**src/rtl/oclib_bc_async_1b_receiver.sv**
```systemverilog
// Sink end of the toggle-encoded serial byte channel: resynchronizes data[1:0], deserializes to bytes,
// acks each bit by XOR-state feedback; a full shift register withholds the ack so the source stalls.
module oclib_bc_async_1b_receiver #(
  parameter int SyncCycles = 3,
  parameter bit MsbFirst   = 1'b0
) (
  input  logic       clock,
  input  logic       reset,
  input  logic [1:0] in,
  output logic       inFb,
  output logic [8:0] out,
  input  logic       outFb,
  output logic       error,
  input  logic       errorClear
);

  logic [1:0] sync_q [SyncCycles];
  logic [1:0] s;
  logic [1:0] seen;
  logic [7:0] shift_q;
  logic [3:0] bit_count;
  logic       ack_q;
  logic [7:0] out_data;
  logic       out_valid;
  logic       err_q;

  logic p0, p1, accept, both, handoff;

  always_ff @(posedge clock) begin
    if (reset) begin
      for (int i = 0; i < SyncCycles; i++) sync_q[i] <= '0;
    end else begin
      sync_q[0] <= in;
      for (int i = 1; i < SyncCycles; i++) sync_q[i] <= sync_q[i-1];
    end
  end

  assign s       = sync_q[SyncCycles-1];
  assign p0      = s[0] ^ seen[0];
  assign p1      = s[1] ^ seen[1];
  assign accept  = (bit_count < 4'd8) && (p0 ^ p1);
  assign both    = p0 & p1;
  assign handoff = (bit_count == 4'd8) && (!out_valid || outFb);

  // On an accept the idle line already matches seen, so loading all of s is equivalent
  // to loading only the toggled bit; on an error it resynchronizes both lines at once.
  always_ff @(posedge clock) begin
    if (reset) begin
      seen      <= '0;
      shift_q   <= '0;
      bit_count <= '0;
      ack_q     <= 1'b0;
      out_data  <= '0;
      out_valid <= 1'b0;
      err_q     <= 1'b0;
    end else begin
      if (accept || both) begin
        seen  <= s;
        ack_q <= s[0] ^ s[1];
      end
      if (accept) begin
        shift_q   <= MsbFirst ? {shift_q[6:0], p1} : {p1, shift_q[7:1]};
        bit_count <= bit_count + 4'd1;
      end else if (handoff) begin
        bit_count <= '0;
      end
      if (handoff) begin
        out_data  <= shift_q;
        out_valid <= 1'b1;
      end else if (outFb) begin
        out_valid <= 1'b0;
      end
      if (both) begin
        err_q <= 1'b1;
      end else if (errorClear) begin
        err_q <= 1'b0;
      end
    end
  end

  assign inFb  = ack_q;
  assign out   = {out_data, out_valid};
  assign error = err_q;

endmodule

```
**config.mk**
```make
export PLATFORM = ihp-sg13g2
export DESIGN_NAME = oclib_bc_async_1b_receiver
export DESIGN_NICKNAME = d
export VERILOG_FILES = /design/src/rtl/oclib_bc_async_1b_receiver.sv
export SDC_FILE = /design/constraint.sdc
export NUM_CORES = 1
export LEC_CHECK = 0
export BUFFER_PORTS_ARGS = -buffer_cell sg13g2_buf_4
export CORE_MARGIN = 18
export CORE_UTILIZATION = 45
export DETAILED_ROUTE_END_ITERATION = 10
export PLACE_DENSITY = 0.81
export SLEW_MARGIN = 20
export SYNTH_ARGS = -nofsm -noshare
export SYNTH_HDL_FRONTEND = slang
export SYNTH_SLANG_ARGS = --single-unit
```
**constraint.sdc**
```tcl
create_clock -name clock -period 0.9 [get_ports clock]
set_input_delay 0.135 -clock clock [delete_from_list [all_inputs] [get_ports clock]]
set_output_delay 0.135 -clock clock [all_outputs]
set_load 0.05 [all_outputs]
```
**ihp-sg13g2_excerpts/config.mk**
```make
# From ihp-sg13g2/config.mk (excerpt)
# The design's config.mk overrides what is set with ?=.
export DONT_USE_CELLS += \
sg13g2_lgcp_1 \
sg13g2_sighold \
sg13g2_slgcp_1 \
sg13g2_dfrbp_2
export CORE_MARGIN ?= 17.5
export PLACE_DENSITY ?= 0.65
export MIN_ROUTING_LAYER    ?= Metal2
export MAX_ROUTING_LAYER    ?= Metal5
```
**ihp-sg13g2_excerpts/tech.lef**
```lef
# From ihp-sg13g2/lef/sg13g2_tech.lef (excerpt)
LAYER Metal1
  TYPE ROUTING ;
  DIRECTION HORIZONTAL ;
  PITCH 0.42 ;
  WIDTH 0.16 ;
END Metal1
LAYER Metal2
  TYPE ROUTING ;
  DIRECTION VERTICAL ;
  PITCH 0.48 ;
  WIDTH 0.20 ;
END Metal2
LAYER Metal3
  TYPE ROUTING ;
  DIRECTION HORIZONTAL ;
  PITCH 0.42 ;
  WIDTH 0.20 ;
END Metal3
LAYER Metal4
  TYPE ROUTING ;
  DIRECTION VERTICAL ;
  PITCH 0.48 ;
  WIDTH 0.20 ;
END Metal4
LAYER Metal5
  TYPE ROUTING ;
  DIRECTION HORIZONTAL ;
  PITCH 0.42 ;
  WIDTH 0.20 ;
END Metal5
# From ihp-sg13g2/lef/sg13g2_stdcell.lef (excerpt)
SITE CoreSite
  CLASS CORE ;
  SIZE 0.48 BY 3.78 ;
END CoreSite
```
**ihp-sg13g2_excerpts/setRC.tcl**
```tcl
# From ihp-sg13g2/setRC.tcl (excerpt)
# Resistance in kohm and capacitance in pF, per um of wire. Final timing uses extracted values instead.
set_layer_rc -layer Metal2 -resistance 2.53519E-03 -capacitance 1.69121E-04
set_layer_rc -layer Metal3 -resistance 1.54329E-03 -capacitance 1.82832E-04
set_layer_rc -layer Metal4 -resistance 6.31424E-04 -capacitance 1.66454E-04
set_layer_rc -layer Metal5 -resistance 6.84051E-04 -capacitance 8.57431E-05
set_wire_rc -signal -resistance 2.07259E-03 -capacitance 1.73072E-04
set_wire_rc -clock -resistance 2.48603E-03 -capacitance 1.44812E-04
```
**ihp-sg13g2_excerpts/cells.lib**
```liberty
/* Excerpt of the cell library that the flow read, with its values unchanged. It holds, for a
   selection of cell families, the type with the most instances after synthesis (run 1). It also
   covers part of the worst setup path after layout (run 1). Some of that path's arcs have their
   delay table, with only the index points near the path's slews and loads. Where several tables fit
   an arc's edges, the slowest sets its delay; tables that set no delay on this path are left out.
   Further tables are examples, with their first few index points only. Other cells, attributes and
   tables are omitted. */
/* ihp-sg13g2/lib/sg13g2_stdcell_typ_1p20V_25C.lib */
library (sg13g2_stdcell_typ_1p20V_25C) {
  delay_model : table_lookup;
  capacitive_load_unit (1,pf);
  leakage_power_unit : "1pW";
  time_unit : "1ns";
  voltage_unit : "1V";
  nom_temperature : 25;
  nom_voltage : 1.2;
  operating_conditions (sg13g2_stdcell_typ_1p20V_25C) {
    process : 1;
    temperature : 25;
    voltage : 1.2;
  }
  lu_table_template (TIMING_DELAY_7x7ds1) {
    variable_1 : input_net_transition;
    variable_2 : total_output_net_capacitance;
  }
  power_lut_template (passive_POWER_7x1ds1) {
    variable_1 : input_transition_time;
  }
  cell (sg13g2_buf_1) {
    area : 7.2576;
    cell_leakage_power : 110.317;
    pin (X) {
      direction : "output";
      function : "A";
    }
    pin (A) {
      direction : "input";
      capacitance : 0.00226339;
    }
  }
  cell (sg13g2_dfrbpq_1) {
    area : 48.9888;
    cell_leakage_power : 510.516;
    pin (Q) {
      direction : "output";
      function : "IQ";
    }
    pin (CLK) {
      direction : "input";
      capacitance : 0.00276968;
      internal_power () {
        rise_power (passive_POWER_7x1ds1) {
          index_1 ("0.0186, 0.0966");
          values ( \
            "0.0110468, 0.0106605" \
          );
        }
      }
    }
    pin (D) {
      direction : "input";
      capacitance : 0.00141962;
    }
    pin (RESET_B) {
      direction : "input";
      capacitance : 0.00508666;
    }
    ff (IQ,IQN) {
      clear : "RESET_B'";
      clocked_on : "CLK";
      next_state : "D";
    }
  }
  cell (sg13g2_dfrbpq_2) {
    area : 50.8032;
    pin (Q) {
      direction : "output";
      function : "IQ";
      timing () {
        related_pin : "CLK";
        timing_sense : non_unate;
        timing_type : rising_edge;
        cell_fall (TIMING_DELAY_7x7ds1) {
          index_1 ("0.0186, 0.0966, 0.174");
          index_2 ("0.001, 0.0468");
          values ( \
            "0.166796, 0.229169", \
            "0.204373, 0.266674", \
            "0.229688, 0.291984" \
          );
        }
      }
    }
    pin (CLK) {
      direction : "input";
      capacitance : 0.00277906;
    }
    pin (D) {
      direction : "input";
      capacitance : 0.00142328;
    }
    pin (RESET_B) {
      direction : "input";
      capacitance : 0.00513072;
    }
    ff (IQ,IQN) {
      clear : "RESET_B'";
      clocked_on : "CLK";
      next_state : "D";
    }
  }
  cell (sg13g2_mux2_1) {
    area : 18.144;
    cell_leakage_power : 246.339;
    pin (X) {
      direction : "output";
      function : "(!S*A0)+(S*A1)";
      timing () {
        related_pin : "S";
        timing_sense : negative_unate;
        timing_type : combinational;
        when : "(A0 * !A1)";
        cell_fall (TIMING_DELAY_7x7ds1) {
          index_1 ("0.0186, 0.0966");
          index_2 ("0.001, 0.0234");
          values ( \
            "0.138607, 0.204684", \
            "0.171992, 0.237997" \
          );
        }
      }
    }
    pin (A0) {
      direction : "input";
      capacitance : 0.00278055;
    }
    pin (A1) {
      direction : "input";
      capacitance : 0.00288461;
    }
    pin (S) {
      direction : "input";
      capacitance : 0.00505031;
    }
  }
  cell (sg13g2_nand2_1) {
    area : 7.2576;
    cell_leakage_power : 81.2456;
    pin (Y) {
      direction : "output";
      function : "!(A*B)";
    }
    pin (A) {
      direction : "input";
      capacitance : 0.00288593;
    }
    pin (B) {
      direction : "input";
      capacitance : 0.00297812;
    }
  }
  cell (sg13g2_nor2_2) {
    area : 10.8864;
    pin (Y) {
      direction : "output";
      function : "!(A+B)";
      timing () {
        related_pin : "B";
        timing_sense : negative_unate;
        timing_type : combinational;
        cell_rise (TIMING_DELAY_7x7ds1) {
          index_1 ("0.0966, 0.174");
          index_2 ("0.001, 0.0234, 0.039");
          values ( \
            "0.0515849, 0.133242, 0.179925", \
            "0.062146, 0.161613, 0.212425" \
          );
        }
      }
    }
    pin (A) {
      direction : "input";
      capacitance : 0.00580332;
    }
    pin (B) {
      direction : "input";
      capacitance : 0.00560432;
    }
  }
  cell (sg13g2_nor2b_1) {
    area : 9.072;
    cell_leakage_power : 130.258;
    pin (Y) {
      direction : "output";
      function : "!(A+!B_N)";
    }
    pin (A) {
      direction : "input";
      capacitance : 0.00292348;
    }
    pin (B_N) {
      direction : "input";
      capacitance : 0.00226593;
    }
  }
  cell (sg13g2_xnor2_1) {
    area : 14.5152;
    pin (Y) {
      direction : "output";
      function : "!(A^B)";
      timing () {
        related_pin : "B";
        timing_sense : positive_unate;
        timing_type : combinational;
        when : "A";
        cell_fall (TIMING_DELAY_7x7ds1) {
          index_1 ("0.0186, 0.0966, 0.174");
          index_2 ("0.001, 0.0234");
          values ( \
            "0.0719399, 0.16319", \
            "0.103958, 0.197621", \
            "0.124748, 0.219568" \
          );
        }
      }
    }
    pin (A) {
      direction : "input";
      capacitance : 0.00562179;
    }
    pin (B) {
      direction : "input";
      capacitance : 0.00508831;
    }
  }
}
```
* Cells and area after synthesis (run 1), for the excerpt's cell types *
cells by type
  cell type                      number  area of all instances (sq um)
  dfrbpq_1                       31      1518.7
  nor2b_1                        26      235.9
  mux2_1                         19      344.7
  buf_1                          6       43.5
  nand2_1                        5       36.3
  xnor2_1                        4       58.1
  nor2_2                         1       10.9
  types not in the excerpt (14)  28      261.3
  total                          120     2509.3

* Slew, load and delay along the final worst setup path (run 1) *
Extracted parasitics: loads include the wires, and delays are computed at the effective capacitance, not at the whole load.

start of the path
  path kind = register to register
  clock arrival at the launching flip-flop = 0.2154 ns

arcs
  cell type  arc     transitions  wire delay to the input (ns)  slew at the input (ns)  load capacitance (pF)  cell delay (ns)
  dfrbpq_2   CLK->Q  rise->fall   0.0000                        0.0360                  0.0112                 0.1890
  xnor2_1    B->Y    fall->fall   0.0001                        0.0306                  0.0096                 0.1122
  xnor2_1    B->Y    fall->fall   0.0001                        0.0741                  0.0157                 0.1556
  nor2_2     B->Y    fall->rise   0.0001                        0.1121                  0.0159                 0.1101
  buf_8      A->X    rise->rise   0.0002                        0.0937                  0.0542                 0.1130
  mux2_1     S->X    rise->fall   0.0006                        0.0414                  0.0036                 0.1559

end of the path
  arrival = 1.0524 ns
  required time = 0.9986 ns
  slack = -0.0538 ns

==> results.json, run 1 <==
{
  "outcome": "complete, but fails checks",
  "violations": "setup timing",
  "yosys.area_share.simple": 0.172,
  "critPathArrivalTime_ns": 1.05,
  "p_int_w": 0.00239,
  "grt_usage": 0.0474,
  "initial_core_util": 0.470,
  "synth_area_per_cell_um2": 20.9,
  "grt_pass1_vias": 1001,
  "cellLeakagePower_nw": 146,
  "synth_xor_area_frac": 0.0231,
  "drt_iter0_markers": 101,
  "critPathMaxStageDelay_ns": 0.19,
  "die-area_um2": 12200,
  "fill_cells": 269,
  "irDropWorstVdd_mv": 5.52,
  "clock_latency_ns": 0.22,
  "switching_share": 0.149,
  "cp_slowest_cell": "dfrbpq_2",
  "drv_fanout": 0,
  "grt_max_degree": 9,
  "seqPwrFrac": 0.676,
  "fin_crit_ns": 0.954,
  "fin_ws_ns": -0.0538,
  "slew_headroom": 0.935,
  "rsz0062_at_grt": "true",
  "synth_comb_area_leader": "simple AND/OR/NAND/NOR gates",
  "yosysUniqueCellTypes": 21,
  "crit_type": "reg -> reg",
  "die_h_um": 111,
  "p_comb_frac": 0.049,
  "hold_class": "in -> reg",
  "worstMarginPinSlew_ns": 0.164,
  "antenna_cells": 0,
  "multi_input_area_um2": 942,
  "cp_max_fo": 8,
  "power.share.clock": 0.275,
  "wl_per_cell_um": 19.6,
  "final_nets": 202,
  "fin_skew_ns": 0.00673,
  "setup_viol": 17,
  "synth-seq-area-share": 0.605,
  "synth_seq_cells": 31,
  "cap_violations": 0,
  "syn_inst": 120,
  "core.rowCount": 19,
  "syn_area_um2": 2510,
  "die_w_um": 111,
  "vias_per_cell": 4.93,
  "seq_area_um2": 1530,
  "nWellTaps": 0,
  "drc": 0,
  "drive_gt1_frac": 0.235,
  "antenna_found_initial": 0,
  "place_worst_setup_slack_ns": -0.0799,
  "crit_path_cell_trace": "xnor2_1, xnor2_1, nor2_2, buf_8, mux2_1",
  "totalWireLength_mm": 3.93,
  "grt_pass1_wl_mm": 6.06,
  "fin_tns_setup_ns": -0.509,
  "overflow": 0,
  "min_period_over_period": 1.06,
  "switchingPower_w": 0.000419,
  "synth_mux_area_frac": 0.137,
  "io_buffers": 16,
  "crit_family": "XOR/XNOR gates",
  "wl_metal3_mm": 1.43,
  "hpwlAfterDp_mm": 2.71,
  "vias": 985,
  "cts_hold_buffers": 0,
  "cts-buffers-inserted": 9,
  "core-area_um2": 5340,
  "hold_violations": 0,
  "crit_top_cell": "xnor2_1",
  "cts_tree": "done",
  "ant_nets": 0,
  "cts_root_buffer": "buf_4",
  "power.density_nw_per_um2": 843,
  "io_pins": 17,
  "metal2_length_mm": 2.34,
  "cts.sinks": 31,
  "cts-htree-levels": 3,
  "synth_compound_area_frac": 0.0268,
  "crit_buf_inv": 1,
  "mostFrequentLayoutCells": "tiehi, dfrbpq_1, buf_1",
  "fmax_mhz": 1050,
  "ys_warn_count": 2,
  "required_ns": 1.00,
  "final_common_cell": "tiehi",
  "slew_viol_final": 0,
  "clkTransAtPathRegs_ns": 0.04,
  "place_congestion": 0.453,
  "route.metal4.wl_um": 153,
  "cts_buffer_depth": 2,
  "syn_to_final_growth_pct": 32.6,
  "dr.pass1.iters": 4,
  "cp-end-kind": "register",
  "critical_path.startpoint_type": "register"
}
worst paths after layout:
path,from,end,slack [ns],cells after the start
max reg2reg,seen[1],shift_q[0],-0.05,5
min reg2reg,sync_q[0][1],sync_q[0][3],0.26,1
max,seen[1],shift_q[0],-0.05,5
min,reset,out_data[4],0.06,2
routing by layer:
metal	part of all wire	GRT usage	vias up
Metal1	-	-	541
Metal2	0.60	0.130	411
Metal3	0.36	0.0678	33
Metal4	0.039	0	0
Metal5	0	0	-
Yosys cell counts:
cell	n	area share
nor3_1	3	0.011
buf_2	1	0.0036
nand4_1	1	0.0043
and3_1	1	0.0051
inv_1	1	0.0022
xnor2_1	4	0.023
nand2b_1	2	0.0072
tiehi	1	0.0029
nor2_2	1	0.0043
buf_8	1	0.0094
nand2_1	5	0.014
nor2_1	6	0.017
nor2b_1	26	0.094
buf_1	6	0.017
o21ai_1	2	0.0072
a21oi_1	4	0.014
and2_1	2	0.0072
nand3_1	2	0.0072
mux2_1	19	0.14
dfrbpq_1	31	0.61
a21o_1	1	0.0051
through the flow:
stage | instances | power, W | hold WS (ns) | cell area, µm² | utilization
detailed placement | 178 | 0.00204 | 0.252 | 3050 | 0.571
global route | 200 | 0.00291 | 0.0379 | 3330 | 0.623
finish | 200 | 0.00281 | 0.0605 | 3330 | 0.623
floorplan | 150 | 0.00200 | 0.225 | 2730 | -
CTS | 197 | 0.00282 | 0.0577 | 3270 | 0.613
global placement | 178 | 0.00203 | 0.248 | 3050 | 0.571
layout make-up:
cell class	count	share of cell area
clock buffer	14	0.0502
clock inverter	1	0.00164
inverter	1	0.00218
multi-input combinational	79	0.283
sequential	31	0.459
tie	31	0.0676
timing repair buffer	43	0.136
cell families (layout without fill, tap and decap cells):
group | Yosys count | in the layout
AO/OA/AOI/OAI | 7 | 7
other | 1 | 31
flip-flops | 31 | 31
multiplexers | 19 | 19
buffers and inverters | 9 | 59
AND/OR/NAND/NOR | 49 | 49
XOR/XNOR | 4 | 4
flip-flops by register name, summed over array words and instances, names as in the netlist:
name       count
error          1
shift_q        8
sync_q         6
out_valid      1
out_data       8
bit_count      4
seen           2
inFb           1
worst reg2reg max path: cells and delay by family (launching register included):
kind          cells  stage delay (ns)
xor+xnor          2             0.27
buf+inv           1             0.11
flops             1             0.19
mux               1             0.16
simple gates      1             0.11
power by group through the flow:
stage                     clock, W  combinational [W]  sequential, W
after floorplan                  0          0.0000815        0.00192
after global placement           0           0.000119        0.00191
after detailed placement         0           0.000122        0.00191
after CTS                 0.000794           0.000129        0.00189
after global routing      0.000861           0.000150        0.00189
final                     0.000772           0.000138        0.00190
repair_timing:
| action | CTS | global route |
|---|---|---|
| setup endpoints to repair | 19 | 22 |
| pin swaps | 5 | 6 |
| cloned | 0 | 0 |
| resized for setup | 4 | 11 |
| setup buffers | 4 | 4 |
(Power assumes the default switching activity.)
==> run 2, diff against run 1 <==
Settings changed: ABC_AREA set to 1, PLACE_DENSITY 0.81 to 0.8.
==> run 2 against run 1 <==
Effect of this change: the flow still finishes with violations (setup timing); clock skew is 0.0024 ns lower; non-clock buffer count fell by 4; clock power is 1% higher; critical path type unchanged; highest routed layer unchanged.
==> results.json, run 2 <==
{
  "final_common_cell": "tiehi",
  "clock_latency_ns": 0.22,
  "yosysMostFrequentCell": "dfrbpq_1",
  "wl_per_cell_um": 16.2,
  "hold_class": "in -> reg",
  "synth_area_leaders": "dfrbpq_1, nor3_2, a21oi_1",
  "nWellTaps": 0,
  "initial_core_util": 0.460,
  "critical_path.startpoint_type": "register",
  "syn_area_um2": 2650,
  "cts_root_buffer": "buf_4",
  "cap_violations": 0,
  "synth_ff_type": "dfrbpq_1",
  "setup_viol": 15,
  "core-area_um2": 5770,
  "overflow": 0,
  "die_w_um": 113,
  "grt_pass1_vias": 1037,
  "synth_top_area_frac": 0.572,
  "placed_area_um2": 3170,
  "cts-htree-levels": 3,
  "final_nets": 222,
  "fill_cells": 306,
  "irDropWorstVdd_mv": 8.49,
  "ys_top_cells_by_count": "dfrbpq_1, inv_1, a21oi_1, nor2_1, nand2_1",
  "p_comb_frac": 0.228,
  "cp-end-kind": "register",
  "required_ns": 0.99,
  "drt_iter0_markers": 31,
  "drive_gt1_frac": 0.308,
  "cts.sinks": 31,
  "min-delay-start": "in[0]",
  "p_total_w": 0.00388,
  "min_period_over_period": 1.06,
  "cts_hold_buffers": 0,
  "cts_buffer_depth": 2,
  "io_pins": 17,
  "crit_type": "reg -> reg",
  "ant_nets": 0,
  "vias_per_cell": 4.57,
  "antenna_found_initial": 0,
  "switchingPower_w": 0.000890,
  "syn_inst": 145,
  "vias": 1010,
  "antenna_cells": 0,
  "fin_tns_setup_ns": -0.379,
  "worstMarginPinSlew_ns": 0.211,
  "switching_share": 0.229,
  "hpwlAfterDp_mm": 2.71,
  "synth-seq-area-share": 0.572,
  "seqPwrFrac": 0.571,
  "yosys.area.top_type": "dfrbpq_1",
  "finalInstanceArea_um2": 3440,
  "power.share.clock": 0.201,
  "multi_input_area_um2": 907,
  "core.rowCount": 20,
  "fin_skew_ns": 0.00434,
  "cts-buffers-inserted": 9,
  "grt_pass1_wl_mm": 6.03,
  "violations": "setup timing",
  "largest_registers": "out_data x8, shift_q x8, sync_q x6",
  "synth_seq_cells": 31,
  "timing.rr.start": "seen[1]",
  "grt_max_degree": 9,
  "syn_to_final_growth_pct": 29.7,
  "slew_viol_final": 0,
  "fin_crit_ns": 0.955,
  "dr.pass1.iters": 4,
  "mostFrequentLayoutCells": "tiehi, buf_4, dfrbpq_1",
  "synth_area_per_cell_um2": 18.3,
  "cellLeakagePower_nw": 166,
  "rsz0062_at_grt": "true",
  "fmax_mhz": 1050,
  "power.density_nw_per_um2": 1130,
  "die_h_um": 113,
  "ys_warn_count": 2,
  "critPathArrivalTime_ns": 1.05,
  "totalWireLength_mm": 3.58,
  "seq_area_um2": 1530,
  "fin_ws_ns": -0.0547,
  "p_int_w": 0.00299,
  "drc": 0,
  "clkTransAtPathRegs_ns": 0.04,
  "crit_start": "seen[1]",
  "cp_max_fo": 8,
  "cts_tree": "done",
  "hold_violations": 0,
  "outcome": "complete, but fails checks",
  "die-area_um2": 12700,
  "slew_headroom": 0.916,
  "yosysUniqueCellTypes": 21,
  "place_congestion": 0.453,
  "drv_fanout": 0,
  "io_buffers": 16,
  "grt_usage": 0.0452
}
[run 2: changes by cell type in the layout (fill, tap and decap cells not counted), moves of 6 or more]
cell     delta
mux2_1     -19
o21ai_1     +6
a21oi_1     +8
inv_1      +15
nor3_2      +6
nor2b_1    -13
nor2_2     +12
nor2b_2     -6
[run 2: area by class of cell]
class	instances	share of cell area
Timing Repair Buffer	39	0.146
Clock inverter	1	0.00158
Tie cell	31	0.0653
Inverter	16	0.0290
Clock buffer	15	0.0506
Sequential cell	31	0.444
Multi-Input combinational cell	88	0.263
[run 2: path summary, 6_finish.rpt]
kind | slack [ns] | cells past startpoint | endpoint
max | -0.05 | 8 | shift_q[7]
min | 0.06 | 2 | sync_q[0][0]
max reg2reg | -0.05 | 8 | shift_q[7]
min reg2reg | 0.26 | 1 | sync_q[0][2]
[run 2: logic make-up after synthesis]
family / synth area share
buf+inv: 0.0971
xor+xnor: 0.0273
simple gates: 0.215
flops: 0.572
other cells: 0.00273
compound gates: 0.0861
[run 2: metrics by stage]
| step | hold WS (ns) | std cells | worst slack, ns | util |
|---|---|---|---|---|
| floorplan | 0.225 | 175 | -0.0289 | - |
| global placement | 0.247 | 198 | -0.0153 | 0.549 |
| detailed placement | 0.250 | 198 | -0.0632 | 0.549 |
| CTS | 0.0528 | 215 | -0.0625 | 0.585 |
| global route | 0.0417 | 221 | -0.108 | 0.597 |
| finish | 0.0607 | 221 | -0.0547 | 0.597 |
[run 2: power by group through the flow]
stage / registers [W] / clock network (W) / logic (W)
final: 0.00221 / 0.000780 / 0.000887
after global placement: 0.00222 / 0 / 0.000822
after floorplan: 0.00223 / 0 / 0.000731
after global routing: 0.00223 / 0.000868 / 0.000987
after detailed placement: 0.00222 / 0 / 0.000841
after CTS: 0.00221 / 0.000802 / 0.000867
[run 2: per-layer routing]
layer   GRT usage  routed length (µm)  share of wire  up-vias
Metal5          0                   0              0        -
Metal4    0.00153                  51          0.014        0
Metal3     0.0639                1410           0.39        8
Metal2      0.123                2120           0.59      400
Metal1          -                   -              -      602
[run 2: worst max-delay path, stage by stage, from the launching register on]
cell,delay (ns)
dfrbpq_2,0.20
xor2_1,0.12
nand2_2,0.05
nand3_1,0.12
buf_8,0.13
inv_8,0.04
buf_16,0.07
nor2_2,0.03
nor3_2,0.06
[run 2: timing repair]
item | in CTS | in global routing
pin swaps | 5 | 8
resized for setup | 5 | 7
setup endpoints to repair | 16 | 20
endpoints found under the hold margin | 0 | 0
setup buffers | 2 | 6
==> run 3, diff against run 2 <==
Settings changed: SKIP_CTS_REPAIR_TIMING set to 1.
==> run 3 against run 2 <==
Effect of this change: the flow still finishes with violations (setup timing); combinational power is 0.6% higher; via count up 1.2%; sequential share of layout area decreased by 0.12 points; critical path depth unchanged; highest routed layer unchanged; utilization up 0.094 points; sequential cell count stayed put; sequential power about the same; non-clock buffer count rose by 1; cell area grew 0.16%; worst hold slack got worse by 0.00093 ns; routed wire length increased by 1.2%; largest cell class unchanged; clock-buffer cell count did not move.
==> results.json, run 3 (synthesis results as in run 2) <==
{
  "clkTransAtPathRegs_ns": 0.04,
  "hold_class": "in -> reg",
  "overflow": 0,
  "cts_root_buffer": "buf_4",
  "clock_latency_ns": 0.22,
  "dr.pass1.iters": 4,
  "critPathMaxStageDelay_ns": 0.20,
  "setup_viol": 15,
  "required_ns": 0.99,
  "crit_buf_inv": 3,
  "antenna_found_initial": 0,
  "cts.sinks": 31,
  "crit_family": "simple AND/OR/NAND/NOR gates",
  "power.density_nw_per_um2": 1130,
  "core-area_um2": 5770,
  "cts-buffers-inserted": 9,
  "die_w_um": 113,
  "crit_path_cell_trace": "xor2_1, nand2_2, nand3_1, buf_8, inv_8, buf_16, nor2_2, nor3_2",
  "grt_pass1_vias": 1044,
  "vias_per_cell": 4.60,
  "critical_path.startpoint_type": "register",
  "die_h_um": 113,
  "outcome": "complete, but fails checks",
  "ant_nets": 0,
  "antenna_cells": 0,
  "largest_registers": "out_data x8, shift_q x8, sync_q x6",
  "rsz0062_at_grt": "true",
  "irDropWorstVdd_mv": 8.67,
  "die-area_um2": 12700,
  "cts-htree-levels": 3,
  "wl_per_cell_um": 16.3,
  "grt_max_degree": 9,
  "cellLeakagePower_nw": 165,
  "postLayoutCoreUtil": 0.598,
  "initial_core_util": 0.460,
  "cp_max_fo": 8,
  "final_common_cell": "tiehi",
  "cp_slowest_cell": "dfrbpq_2",
  "min_period_over_period": 1.08,
  "final_nets": 223,
  "fin_crit_ns": 0.969,
  "final_cells": 222,
  "syn_to_final_growth_pct": 29.9,
  "cp-end-kind": "register",
  "violations": "setup timing",
  "crit_type": "reg -> reg",
  "drc": 0,
  "grt_pass1_wl_mm": 5.95,
  "vias": 1022,
  "cts_buffer_depth": 2,
  "critPathArrivalTime_ns": 1.06,
  "drt_iter0_markers": 24,
  "totalWireLength_mm": 3.62,
  "drive_gt1_frac": 0.302,
  "slew_headroom": 0.916,
  "cts_tree": "done",
  "fin_skew_ns": 0.00361,
  "nWellTaps": 0,
  "mostFrequentLayoutCells": "tiehi, buf_4, dfrbpq_1",
  "drv_fanout": 0,
  "fmax_mhz": 1030,
  "fin_ws_ns": -0.0690,
  "grt_usage": 0.0446,
  "worstMarginPinSlew_ns": 0.211,
  "hold_violations": 0,
  "io_pins": 17,
  "io_buffers": 16,
  "core.rowCount": 20,
  "slew_viol_final": 0,
  "hpwlAfterDp_mm": 2.71,
  "placed_cells": 198,
  "place_congestion": 0.453,
  "cap_violations": 0
}
[run 3: routing by layer]
layer,routed length [µm],share of wire,vias up,GRT usage
Metal5,0,0,-,0
Metal4,47,0.013,0,0.00153
Metal3,1430,0.40,8,0.0639
Metal2,2140,0.59,410,0.120
Metal1,-,-,604,-
[run 3: cell type report]
class	count	area (µm²)
Inverter	16	99.8
Fill cell	308	2320
Tie cell	31	225
Clock buffer	15	174
Timing Repair Buffer	40	510
Clock inverter	1	5.44
Sequential cell	31	1530
Multi-Input combinational cell	88	907
[run 3: worst register-to-register path, stage by stage (launching register included)]
cell and delay (ns):
dfrbpq_2 0.20, xor2_1 0.12, nand2_2 0.06, nand3_1 0.12
buf_8 0.13, inv_8 0.04, buf_16 0.07, nor2_2 0.03
nor3_2 0.06
[run 3: final timing paths]
kind	startpoint	to	slack, ns	depth (start not counted)
worst max-delay path	seen[1]	shift_q[7]	-0.07	8
worst min register to register	sync_q[0][0]	sync_q[0][2]	0.26	1
worst min-delay path	in[0]	sync_q[0][0]	0.06	2
worst max register to register	seen[1]	shift_q[7]	-0.07	8
[run 3: report_power, final]
group | total [W] | switching [W] | internal [W]
registers | 0.00221 | 0.0000942 | 0.00212
logic | 0.000892 | 0.000461 | 0.000431
clock network | 0.000780 | 0.000337 | 0.000443
total | 0.00388 | 0.000892 | 0.00299
[run 3: per-stage QoR]
step	setup TNS [ns]	power [W]	instance area, µm²	hold WS (ns)	setup WS, ns
after detailed placement	-0.496	0.00307	3170	0.250	-0.0632
after global placement	-0.0966	0.00304	3170	0.247	-0.0153
after global routing	-1.49	0.00408	3450	0.0417	-0.119
after floorplan	-0.277	0.00296	2880	0.225	-0.0289
after CTS	-0.728	0.00385	3350	0.0528	-0.0797
final	-0.597	0.00388	3450	0.0597	-0.0690
